**config.mk**
```make
export PLATFORM = asap7
export DESIGN_NAME = ir_nec_decoder
export DESIGN_NICKNAME = d
export VERILOG_FILES = /design/src/rtl/ir_nec_decoder.sv
export SDC_FILE = /design/constraint.sdc
export NUM_CORES = 1
export LEC_CHECK = 0
export ABC_AREA = 1
export BUFFER_PORTS_ARGS = -buffer_cell BUFx2_ASAP7_75t_R
export CORE_MARGIN = 1.5
export CORE_UTILIZATION = 52
export CORNER = BC
export DETAILED_ROUTE_END_ITERATION = 10
export PLACE_DENSITY_LB_ADDON = 0.08
export SKIP_LAST_GASP = 1
export SYNTH_ARGS = -nofsm -noshare
export SYNTH_HDL_FRONTEND = slang
export SYNTH_SLANG_ARGS = --single-unit
```
**constraint.sdc**
```tcl
# times in ps, capacitances in fF
create_clock -name sys_clk -period 495 [get_ports sys_clk]
set_input_delay 49.5 -clock sys_clk [delete_from_list [all_inputs] [get_ports sys_clk]]
set_output_delay 49.5 -clock sys_clk [all_outputs]
set_load 1 [all_outputs]
```
**src/rtl/ir_nec_decoder.sv**
```systemverilog
// -----------------------------------------------------------------------------
// ir_nec_decoder
//
// Decodes NEC infrared remote frames from a demodulated IR receiver output.
// A data frame is a 9 ms burst, a 4.5 ms space and 32 pulse-distance bits sent
// LSB first: address, ~address, command, ~command. A repeat frame is a 9 ms
// burst, a 2.25 ms space and a stop burst. All timing windows are given in
// sys_clk cycles and are inclusive.
//
// Ports
//   sys_clk      in   1  single clock, everything on its rising edge
//   sys_rst_n    in   1  synchronous active-low reset
//   infrared_in  in   1  asynchronous IR receiver output (idle high, burst low)
//   addr         out  8  address byte of the last accepted frame
//   data         out  8  command byte of the last accepted frame
//   data_vld     out  1  one-cycle pulse when a frame is accepted
//   repeat_en    out  1  one-cycle pulse per accepted repeat frame
//
// Build option
//   IR_NEC_INV_CHECK_EN  when defined, a frame is accepted only if both
//                        inverse bytes match; otherwise every complete 32-bit
//                        frame is accepted and the inverse bytes are ignored.
// -----------------------------------------------------------------------------
module ir_nec_decoder #(
  parameter int unsigned LEAD_LO_MIN = 400_000,
  parameter int unsigned DATA_HI_MIN = 200_000,
  parameter int unsigned DATA_HI_MAX = 250_000,
  parameter int unsigned REP_HI_MIN  = 100_000,
  parameter int unsigned REP_HI_MAX  = 125_000,
  parameter int unsigned BIT_LO_MIN  = 20_000,
  parameter int unsigned BIT_LO_MAX  = 35_000,
  parameter int unsigned ONE_HI_MIN  = 75_000,
  parameter int unsigned ONE_HI_MAX  = 95_000,
  parameter int unsigned TIMEOUT     = 600_000
) (
  input  logic       sys_clk,
  input  logic       sys_rst_n,
  input  logic       infrared_in,
  output logic [7:0] addr,
  output logic [7:0] data,
  output logic       data_vld,
  output logic       repeat_en
);

  localparam logic [2:0] IDLE    = 3'd0;
  localparam logic [2:0] LEAD_LO = 3'd1;
  localparam logic [2:0] LEAD_HI = 3'd2;
  localparam logic [2:0] BIT_LO  = 3'd3;
  localparam logic [2:0] BIT_HI  = 3'd4;

  localparam logic [19:0] TIMEOUT_C = TIMEOUT[19:0];

  // ---------------------------------------------------------------------------
  // Input synchronisation and edge detection
  // ---------------------------------------------------------------------------
  logic ir_s1;
  logic ir_s2;
  logic ir_d;
  logic fall;
  logic rise;

  always_ff @(posedge sys_clk) begin
    if (!sys_rst_n) begin
      ir_s1 <= 1'b1;
      ir_s2 <= 1'b1;
      ir_d  <= 1'b1;
    end else begin
      ir_s1 <= infrared_in;
      ir_s2 <= ir_s1;
      ir_d  <= ir_s2;
    end
  end

  assign fall = ir_d & ~ir_s2;
  assign rise = ~ir_d & ir_s2;

  // ---------------------------------------------------------------------------
  // Duration counter
  // ---------------------------------------------------------------------------
  logic [2:0]  state;
  logic [19:0] cnt;

  always_ff @(posedge sys_clk) begin
    if (!sys_rst_n) begin
      cnt <= '0;
    end else if (state == IDLE || fall || rise) begin
      cnt <= '0;
    end else if (cnt < TIMEOUT_C) begin
      cnt <= cnt + 20'd1;
    end
  end

  // The counter is cleared on the edge that starts a level, so when the edge
  // that ends it is seen the counter holds (level length - 1). Windows are
  // applied to the true level length in clocks.
  logic [31:0] dur;
  assign dur = {12'd0, cnt} + 32'd1;

  function automatic logic in_win(input logic [31:0] v,
                                  input int unsigned lo,
                                  input int unsigned hi);
    return (v >= lo) && (v <= hi);
  endfunction

  logic timeout;
  logic lead_ok;
  logic data_sp;
  logic rep_sp;
  logic bit_zero;
  logic bit_one;

  assign timeout  = (state != IDLE) && (cnt == TIMEOUT_C);
  assign lead_ok  = (dur >= LEAD_LO_MIN);
  assign data_sp  = in_win(dur, DATA_HI_MIN, DATA_HI_MAX);
  assign rep_sp   = in_win(dur, REP_HI_MIN, REP_HI_MAX);
  // Burst window and zero-space window share the same bounds.
  assign bit_zero = in_win(dur, BIT_LO_MIN, BIT_LO_MAX);
  assign bit_one  = in_win(dur, ONE_HI_MIN, ONE_HI_MAX);

  // ---------------------------------------------------------------------------
  // Frame assembly and check
  // ---------------------------------------------------------------------------
  logic [4:0]  bit_cnt;
  logic [31:0] shift;
  logic [31:0] word;
  logic        frame_ok;
  logic        rep_ok;

  // Completed frame as it will look once the 32nd bit lands in shift[31];
  // evaluating it in the same cycle keeps the pulse latency at three clocks.
  assign word = {bit_one, shift[30:0]};

`ifdef IR_NEC_INV_CHECK_EN
  assign frame_ok = (word[15:8] == ~word[7:0]) && (word[31:24] == ~word[23:16]);

  logic unused_bits;
  assign unused_bits = shift[31];
`else
  assign frame_ok = 1'b1;

  logic unused_bits;
  assign unused_bits = ^{shift[31], word[31:24], word[15:8]};
`endif

  // ---------------------------------------------------------------------------
  // Frame FSM
  // ---------------------------------------------------------------------------
  always_ff @(posedge sys_clk) begin
    if (!sys_rst_n) begin
      state     <= IDLE;
      bit_cnt   <= '0;
      shift     <= '0;
      addr      <= '0;
      data      <= '0;
      data_vld  <= 1'b0;
      repeat_en <= 1'b0;
      rep_ok    <= 1'b0;
    end else begin
      data_vld  <= 1'b0;
      repeat_en <= 1'b0;

      if (timeout) begin
        state   <= IDLE;
        bit_cnt <= '0;
        rep_ok  <= 1'b0;
      end else begin
        case (state)
          IDLE: begin
            // A rise here is the end of a stop burst and carries no meaning.
            if (fall) begin
              state <= LEAD_LO;
            end
          end

          LEAD_LO: begin
            if (rise) begin
              state <= lead_ok ? LEAD_HI : IDLE;
            end
          end

          LEAD_HI: begin
            if (fall) begin
              if (data_sp) begin
                state   <= BIT_LO;
                bit_cnt <= '0;
              end else if (rep_sp) begin
                repeat_en <= rep_ok;
                state     <= IDLE;
              end else begin
                state <= IDLE;
              end
            end
          end

          BIT_LO: begin
            if (rise) begin
              state <= bit_zero ? BIT_HI : IDLE;
            end
          end

          BIT_HI: begin
            if (fall) begin
              if (bit_zero || bit_one) begin
                shift[bit_cnt] <= bit_one;
                if (bit_cnt == 5'd31) begin
                  state <= IDLE;
                  if (frame_ok) begin
                    addr     <= word[7:0];
                    data     <= word[23:16];
                    data_vld <= 1'b1;
                    rep_ok   <= 1'b1;
                  end else begin
                    rep_ok <= 1'b0;
                  end
                end else begin
                  bit_cnt <= bit_cnt + 5'd1;
                  state   <= BIT_LO;
                end
              end else begin
                state <= IDLE;
              end
            end
          end

          default: begin
            state <= IDLE;
          end
        endcase
      end
    end
  end

endmodule

```
==> impl_metrics.tcl, run 1 <==
set metrics [dict create \
    status "finished, final reports clean" \
    p_per_area_nw_per_um2 5440 \
    hpwl_microns 969 \
    cp.arrival_ps 420 \
    grt_pass1_wl_microns 2050 \
    hold_buffers 0 \
    cp.depth 15 \
    netlist_instances 587 \
    numPlacedInstances 679 \
    finalCriticalPeriod_ps 381 \
    post-cts-setup-buffers 0 \
    overflow 0 \
    cp-startpoint "cnt[4]" \
    total_power_mw 0.400 \
    timing.rr.start "cnt[4]" \
    setup_viol 0 \
    synth_comb_area_leader "simple AND/OR/NAND/NOR gates" \
    grt_pass1_vias 4343 \
    fin_area_sq_um 73.6 \
    synth_area_leaders "DFFHQNx1 28%, NOR2x1 11%, NAND2x1 7.6%" \
    synth_commonest_cells "91 x INVx1, 83 x NOR2x1, 66 x DFFHQNx1, 60 x NAND2x1, 40 x OA21x2" \
    grt_util_all_layers_pct 7.46 \
    cts_buffer_depth 2 \
    fmax_mhz 2630 \
    tns_ps 0 \
    die_y_microns 14.5 \
    grt_start_max_net_pins 31 \
    worstPathCellList "NOR2x2 > NAND2x2 > INVx2 > NAND2x2 > NOR2x1 > AND2x2 > NOR2x2 > NOR2x2 > INVx1 > OAI21x1 > AOI21x1 > NAND2x1 > INVx1 > NOR3x1 > NOR2x1" \
    cts_resized 0 \
    final_hold_viol_count 0 \
    syn-num-nets 590 \
    yosys.area.top_type "DFFHQNx1" \
    synth_most_common_cell "INVx1" \
    cts_sinks 66 \
    routed_via_density 6.58 \
    initial_utilization_pct 53.1 \
    path_class "flop to flop" \
    ys_seq_area_share_pct 27.9 \
    final_core_util_pct 56.7 \
    p_leak_nw 47.0 \
    numCtsBuffers 9 \
    finalNonFillerCells 695 \
    critical-path-max-stage-delay_ps 69 \
    n_fill_cell 734 \
    finalWirelength_microns 1230 \
    worstSetupStartpointType "flop" \
    avgSynthCellArea_sq_um 0.117 \
    drc 0 \
    finalCritPeriodShare_pct 76.9 \
    synth_flop_cell "DFFHQNx1" \
    synthAdderAreaFrac_pct 0 \
    critPathTopFamily "simple AND/OR/NAND/NOR gates" \
    cp-end-kind "flop" \
    drt_first_pass_iters 2 \
    placementRows 42 \
    drive_gt1_share_pct 23.1 \
    io_pins 21 \
    m4_usage_pct 1.43 \
    die_x_microns 14.5 \
    maxSlewHeadroom_pct 51.5 \
    synth_compound_area_share_pct 21.9 \
    coreArea_sq_um 130 \
    r2r-end "shift[17]" \
    yosysUniqueCellTypes 32 \
    max-cap-violations 0 \
    worstRegToRegCells 15 \
    worst_pin_slew_ps 155 \
    antenna_cells 0 \
    required_ps 534 \
    synth_simple_gate_area_share_pct 40.5 \
    ys.warnings.count 1 \
    synth_area_sq_um 68.9 \
    clkLatencyLatePin_ps 48 \
    cts_tree "done" \
    vias 4572 \
    grt-busiest-layer "M2" \
    placed_cell_area_sq_um 71.4 \
    netlist.area_leader.share_pct 27.9 \
    fin_worst_skew_ps 3.34 \
    synthToLayoutAreaGrowth_pct 6.75 \
    endpoint "shift[17]" \
    die_area_sq_um 211 \
    ant_nets 0 \
    final_nets 609 \
    timing.critical_path.buf_inv 3 \
    cpMaxStageDelayCell "INVx1" \
    ir_worst_vdd_mv 2.84 \
    timing.final.max_slew_violations 0 \
    port_buffers 20 \
    hp-class "primary input to flop" \
    ys_seq_elements 66 \
    path_clk_slew_ps 19 \
    async_flop_share_pct 0 \
    wire_per_inst_microns 1.77 \
    critPathMaxFanout 16 \
    drtIter0Drc 75 \
    cts.root.buffer_cell "BUFx4" \
    htree_levels 3 \
    r2r_setup_slack_ps 114 \
    cp_common_cell "NOR2x2" \
    grt_use_m3_pct 16.0 \
    synth_xor_area_share_pct 1.16 \
    rsz0062_at_grt "false" \
    place.gp.congestion 0.530 \
    grt_use_m2_pct 16.4 \
]
## flip-flops by register name, summed over array words and instances (netlist names), 3 cells and up
register	cells
bit_cnt	5
data	8
shift	16
cnt	20
addr	8
state	3
## cell families after synthesis
| group | Yosys count |
|---|---|
| and+or+nand+nor | 270 |
| AOI/OAI and AO/OA | 137 |
| buffers and inverters | 109 |
| DFF | 66 |
| xor gates and xnor gates | 5 |
## stage by stage
step / setup slack [ps] / hold slack [ps]
2_1_floorplan: 150 / 30.4
3_3_place_gp: 117 / 31.6
3_5_place_dp: 117 / 31.3
4_1_cts: 118 / 14.7
5_1_grt: 98.3 / 13.7
6_report: 114 / 16.0
## area by class of cell
class                   instances  area, sq um  area share [%]
multi-input cells             412         43.9            59.6
well taps                      84         2.45            3.33
inverters                      96         4.33            5.89
flip-flops and latches         66         19.2            26.2
clock buffers                  13         1.82            2.48
repair buffers                 21         1.55            2.10
clock inverters                 3        0.306           0.416
## cells in the final DEF (no fill, tap or decap), types with 6 or more instances in the layout
master    instances
BUFx4             9
NAND2x2          10
NOR3x1           15
AND3x1           30
NOR2x2           10
AOI21x1          32
NAND2x1          60
DFFHQNx1         66
BUFx2            20
OAI21x1          37
NAND3x1          17
OR4x1             6
OA21x2           40
NOR2x1           83
AND2x2           20
INVx1            91
AO21x1           19
## how the worst min path moves through the flow
stage | slack (ps) | cells past startpoint | startpoint | endpoint
detailed placement | 31 | 1 | ir_s1 | ir_s2
global placement | 32 | 1 | ir_s1 | ir_s2
finish | 16 | 2 | infrared_in | ir_s1
floorplan | 30 | 1 | ir_s1 | ir_s2
CTS | 15 | 2 | infrared_in | ir_s1
global route | 14 | 2 | infrared_in | ir_s1
## layer usage
layer / share of wire, % / vias up / routed length [microns]
M1: - / 1933 / -
M2: 41 / 2480 / 503
M3: 53 / 140 / 647
M4: 4.8 / 19 / 59
M5: 1.7 / 0 / 21
M6: 0 / 0 / 0
M7: 0 / - / 0
## where the power goes
part / internal [mW] / total, mW / leakage, nW / switching (mW)
combinational: 0.00584 / 0.0155 / 34.4 / 0.00959
sequential: 0.201 / 0.203 / 10.8 / 0.00140
clock: 0.0982 / 0.182 / 1.79 / 0.0840
total: 0.305 / 0.400 / 47.0 / 0.0950
Note: power is estimated with default switching activity, not from simulation.
==> inputs of run 2 (changes only) <==
Clock period 495 ps to 320 ps, I/O delays scaled along.
==> run 2 against run 1 <==
  * Flip-flop and latch count unchanged
  * Total power increased by 46%
  * Cell area is 8.4% higher
  * Combinational power up 68%
  * First-iteration DRC count shrank 65%
  * Die area unchanged
  * Sequential power is 54% higher
  * Register-to-register slack worse by 110 ps
  * Final cell count is 7.9% higher
  * Utilization rose by 4.8 points
  * Largest cell class unchanged
==> impl_metrics.tcl, run 2 (same netlist as run 1, synthesis figures left out) <==
set metrics [dict create \
    vias 4901 \
    finalWirelength_microns 1310 \
    overflow 0 \
    cp.arrival_ps 353 \
    setup_viol 0 \
    port_buffers 20 \
    clkLatencyLatePin_ps 48 \
    regMostFlops "cnt" \
    cts_buffer_depth 2 \
    drc 0 \
    place.gp.congestion 0.545 \
    grt_start_max_net_pins 30 \
    fin_worst_skew_ps 2.88 \
    clkPwrFrac_pct 41.8 \
    grt_pass1_wl_microns 2160 \
    hp-class "primary input to flop" \
    finalCritPeriodShare_pct 99.6 \
    drive_gt1_share_pct 32.6 \
    die_y_microns 14.5 \
    status "finished, final reports clean" \
    routed_via_density 6.53 \
    tns_ps 0 \
    final_cell_mix "90 x INVx1, 70 x NOR2x1, 64 x DFFHQNx1" \
    antenna_cells 0 \
    swShare_pct 23.9 \
    largest_register_ffs 20 \
    drtIter0Drc 26 \
    required_ps 354 \
    p_per_area_nw_per_um2 7320 \
    die_area_sq_um 211 \
    maxSlewHeadroom_pct 74.6 \
    rsz0062_at_grt "true" \
    p_leak_nw 55.4 \
    drt_first_pass_iters 4 \
    cts.root.buffer_cell "BUFx4" \
    ant_nets 0 \
    initial_utilization_pct 53.1 \
    power.switching_mw 0.139 \
    grt_util_all_layers_pct 7.84 \
    synthToLayoutAreaGrowth_pct 15.8 \
    critPathMaxFanout 7 \
    finalCriticalPeriod_ps 319 \
    worst_pin_slew_ps 81.3 \
    final_nets 664 \
    worstSetupStartpointType "flop" \
    internal_power_mw 0.444 \
    hpwl_microns 1020 \
    finalNonFillerCells 750 \
    seq_power_share_pct 53.7 \
    reg_top3 "cnt (20), shift (16)" \
    placementRows 42 \
    cts_sinks 66 \
    cp-end-kind "flop" \
    ir_worst_vdd_mv 2.80 \
    mostFrequentLayoutCell "INVx1" \
    path_clk_slew_ps 18 \
    path_class "flop to flop" \
    coreArea_sq_um 130 \
    max-cap-violations 0 \
    die_x_microns 14.5 \
    io_pins 21 \
    grt_pass1_vias 4542 \
    cts_tree "done" \
    pwr-share-comb_pct 4.5 \
    n_fill_cell 704 \
    fmax_mhz 3140 \
    numCtsBuffers 9 \
    wire_per_inst_microns 1.75 \
    numPlacedInstances 726 \
    final_hold_viol_count 0 \
    timing.final.max_slew_violations 0 \
    htree_levels 3 \
]
## run 2: cell types whose count changed in the layout (fill, tap and decap cells not counted), moves of 3 or more
cell / before / now
BUFx3: 1 / 49
NOR2x1: 83 / 70
NOR2x2: 10 / 23
BUFx6f: 0 / 4
BUFx2: 20 / 23
INVx6: 3 / 0
## run 2: area by class of cell
class	instances	area (sq um)	share of cell area [%]
clock buffer	13	1.53	1.92
timing repair buffer	75	6.66	8.35
sequential	66	19.3	24.2
inverter	96	4.37	5.48
multi-input combinational	412	45.1	56.6
clock inverter	3	0.248	0.311
tap	84	2.45	3.07
timing repair inverter	1	0.102	0.128
## run 2: worst max-delay path, stage by stage (launching register included)
cell and delay, ps:
DFFHQNx1 43, NOR2x1 16, NAND2x2 19, NOR2x2 22
NAND2x2 24, NOR2x2 15, INVx2 9, NAND2x2 13
NAND2x2 11, AOI21x1 8, NAND2x1 10, NOR2x1 10
OAI21x1 18, AOI21x1 11, BUFx6f 18, BUFx6f 16
NAND3x2 17, OAI21x1 11, AOI21x1 9
## run 2: power by group through the flow
stage	Sequential [mW]	Combinational (mW)	Clock, mW
6_report	0.313	0.0261	0.244
5_1_grt	0.313	0.0272	0.257
3_3_place_gp	0.325	0.0255	0
3_5_place_dp	0.325	0.0256	0
2_1_floorplan	0.325	0.0214	0
4_1_cts	0.314	0.0261	0.246
## run 2: worst paths after layout
kind	startpoint	endpoint	slack, ps	cells past startpoint
worst max-delay path	cnt[7]	shift[23]	1	18
worst min register to register	ir_s1	ir_s2	29	1
worst min-delay path	infrared_in	ir_s1	12	3
worst max register to register	cnt[7]	shift[23]	1	18
## run 2: per-stage QoR
step	power (mW)	setup WS, ps	hold WS, ps	util (%)	cell area [sq um]
floorplan	0.346	-20.0	30.4	-	69.0
global placement	0.351	0.840	31.3	58.4	75.8
detailed placement	0.351	-1.41	31.1	58.4	75.8
CTS	0.586	0.751	10.2	60.4	78.4
global route	0.597	-13.6	8.81	61.4	79.8
finish	0.584	1.25	11.6	61.4	79.8
## run 2: repair_timing
action                     4_1_cts  5_1_grt
pin swaps                       10       25
resized for setup                5       18
hold buffers                     1        0
setup endpoints to repair        9       39
gates cloned                     0        1
hold endpoints to repair         1        0
setup buffers                    3        3
## run 2: routing by layer
metal	vias to the layer above	global-route usage, %	wire length, microns
M4	23	2.12	86
M6	0	0	0
M7	-	0	0
M3	182	17.1	694
M2	2655	16.8	513
M1	2041	-	-
M5	0	1.72	18
==> inputs of run 3 (changes only) <==
Settings changed: SETUP_SLACK_MARGIN set to 30.0.
==> run 3 against run 2 <==
  * The flow now finishes with violations (setup timing)
  * Via count is 3.1% higher
  * Critical path type unchanged
  * Non-clock buffer count up 18
  * Die area is the same
  * Register-to-register slack got worse by 3 ps
  * Largest power group unchanged
  * Combinational power barely moved
  * Final cell count rose by 2.4%
  * Cell area grew 3.0%
  * Critical endpoint is now bit_cnt[1]
  * Wire length rose by 1.4%
  * Total power grew 6.3%
  * Critical path depth stayed put
  * Clock skew grew 1.1 ps
==> impl_metrics.tcl, run 3 (same netlist as run 1, synthesis figures left out) <==
set metrics [dict create \
    grt_use_m2_pct 16.9 \
    grt-busiest-layer "M3" \
    cts_buffer_depth 2 \
    hpwl_microns 1060 \
    overflow 0 \
    multi_input_area_sq_um 45.1 \
    drt_first_pass_iters 3 \
    drive_gt1_share_pct 34.4 \
    grt_pass1_vias 4820 \
    cp_common_cell "NOR2x1" \
    cpMaxStageDelayCell "DFFHQNx1" \
    vias 5053 \
    total_power_mw 0.621 \
    rsz0062_at_grt "true" \
    finalCriticalPeriod_ps 322 \
    hp-class "primary input to flop" \
    r2r-end "bit_cnt[1]" \
    max-cap-violations 0 \
    largest_register_ffs 20 \
    grt_use_m3_pct 18.3 \
    grt_start_max_net_pins 30 \
    fin_worst_skew_ps 3.93 \
    synthToLayoutAreaGrowth_pct 19.2 \
    cp.arrival_ps 361 \
    maxSlewHeadroom_pct 74.2 \
    reg_top3 "cnt (20), shift (16)" \
    holdWs_ps 11.2 \
    worstHoldStart "infrared_in" \
    grt_util_all_layers_pct 8.07 \
    final_core_util_pct 63.3 \
    worstHoldEndpoint "ir_s1" \
    antenna_cells 0 \
    critPathMaxFanout 6 \
    layout_setup_ws_ps -2.00 \
    worstRegToRegCells 18 \
    status "finished with violations" \
    ff_latch_area_sq_um 19.3 \
    final_cell_mix "90 x INVx1, 70 x NOR2x1, 64 x DFFHQNx1" \
    cts.root.buffer_cell "BUFx4" \
    routed_via_density 6.58 \
    finalCritPeriodShare_pct 101 \
    initial_utilization_pct 53.1 \
    m4_usage_pct 1.45 \
    io_pins 21 \
    worstSetupStartpointType "flop" \
    holdPathStages 3 \
    mostFrequentLayoutCell "INVx1" \
    port_buffers 20 \
    die_y_microns 14.5 \
    place.gp.congestion 0.542 \
    worst_pin_slew_ps 82.5 \
    path_class "flop to flop" \
    drc 0 \
    grt_pass1_wl_microns 2220 \
    coreArea_sq_um 130 \
    timing.rr.start "cnt[4]" \
    regMostFlops "cnt" \
    die_area_sq_um 211 \
    finalWirelength_microns 1330 \
    p_leak_nw 59.2 \
    cts_tree "done" \
    ant_nets 0 \
    final_nets 682 \
    numCtsBuffers 9 \
    critical-path-max-stage-delay_ps 47 \
    cts_sinks 66 \
    timing.final.max_slew_violations 0 \
    tns_ps -4.68 \
    setup_viol 8 \
    path_clk_slew_ps 20 \
    cp-end-kind "flop" \
    failed_checks "setup timing" \
    required_ps 359 \
    final_hold_viol_count 0 \
    wire_per_inst_microns 1.73 \
    htree_levels 3 \
    p_per_area_nw_per_um2 7560 \
    clkLatencyLatePin_ps 49 \
    placementRows 42 \
    r2r_setup_slack_ps -2 \
    die_x_microns 14.5 \
    worstPathCellList "NOR2x2 > NAND2x2 > NOR2x2 > BUFx6f > AOI21x1 > NOR2x1 > NAND2x1 > BUFx3 > NAND3x1 > NOR2x1 > NOR2x1 > OAI21x1 > NAND2x2 > NAND2x1 > INVx1 > OAI21x1 > NOR2x1 > NOR2x1" \
    n_fill_cell 701 \
    ir_worst_vdd_mv 3.99 \
    drtIter0Drc 47 \
    fmax_mhz 3110 \
]
## run 3: cell types whose count changed in the layout (fill, tap and decap cells not counted), moves of 2 or more
cell    before  now
INVx6        0    2
BUFx6f       4   12
BUFx3       49   59
BUFx4f       0    2
BUFx2       23   21
## run 3: worst max path at each step
stage            from          to  slack, ps  cells past startpoint
6_report       cnt[4]  bit_cnt[1]         -2                     18
5_1_grt        cnt[6]  bit_cnt[1]        -16                     18
4_1_cts        cnt[7]  bit_cnt[0]         -1                     19
3_5_place_dp   cnt[1]  bit_cnt[1]         -4                     17
3_3_place_gp   cnt[2]    shift[1]       -0.6                     17
2_1_floorplan  cnt[0]     addr[2]        -20                     19
## run 3: area by class of cell
type / count / share of cell area [%]
Timing Repair inverter: 1 / 0.124
Timing Repair Buffer: 93 / 10.6
Sequential cell: 66 / 23.5
Inverter: 96 / 5.32
Clock buffer: 13 / 2.22
Clock inverter: 3 / 0.373
Tap cell: 84 / 2.98
Multi-Input combinational cell: 412 / 54.9
## run 3: per-stage QoR
step / cells / area, sq um / worst slack, ps
3_5_place_dp: 742 / 77.5 / -3.74
2_1_floorplan: 587 / 69.0 / -20.0
6_report: 768 / 82.2 / -2.00
5_1_grt: 768 / 82.2 / -15.6
4_1_cts: 767 / 81.8 / -1.15
3_3_place_gp: 742 / 77.5 / -0.564
## run 3: what timing repair did
item / in CTS / in global routing
gates resized for setup: 20 / 4
endpoints found under the hold margin: 1 / 0
pin swaps: 42 / 35
hold buffers: 1 / 0
cloned: 1 / 0
setup buffers: 7 / 1
setup endpoints to repair: 42 / 42
## run 3: critical path, delay by kind of cell (launching register included)
kind	cells	cell delay, ps
buf+inv	3	46
simple gates	12	162
compound gates	3	52
flops	1	47
## run 3: metal layers
layer  part of all wire, %  wire [microns]
M2                      37             499
M3                      55             735
M4                     5.6              75
M5                     1.5              20
M6                       0               0
M7                       0               0
## run 3: where the power goes
| part | internal [mW] | leakage (nW) | switching, mW |
|---|---|---|---|
| Combinational | 0.0101 | 46.6 | 0.0158 |
| Sequential | 0.311 | 10.9 | 0.00188 |
| Clock | 0.152 | 1.79 | 0.130 |
| Total | 0.473 | 59.2 | 0.147 |
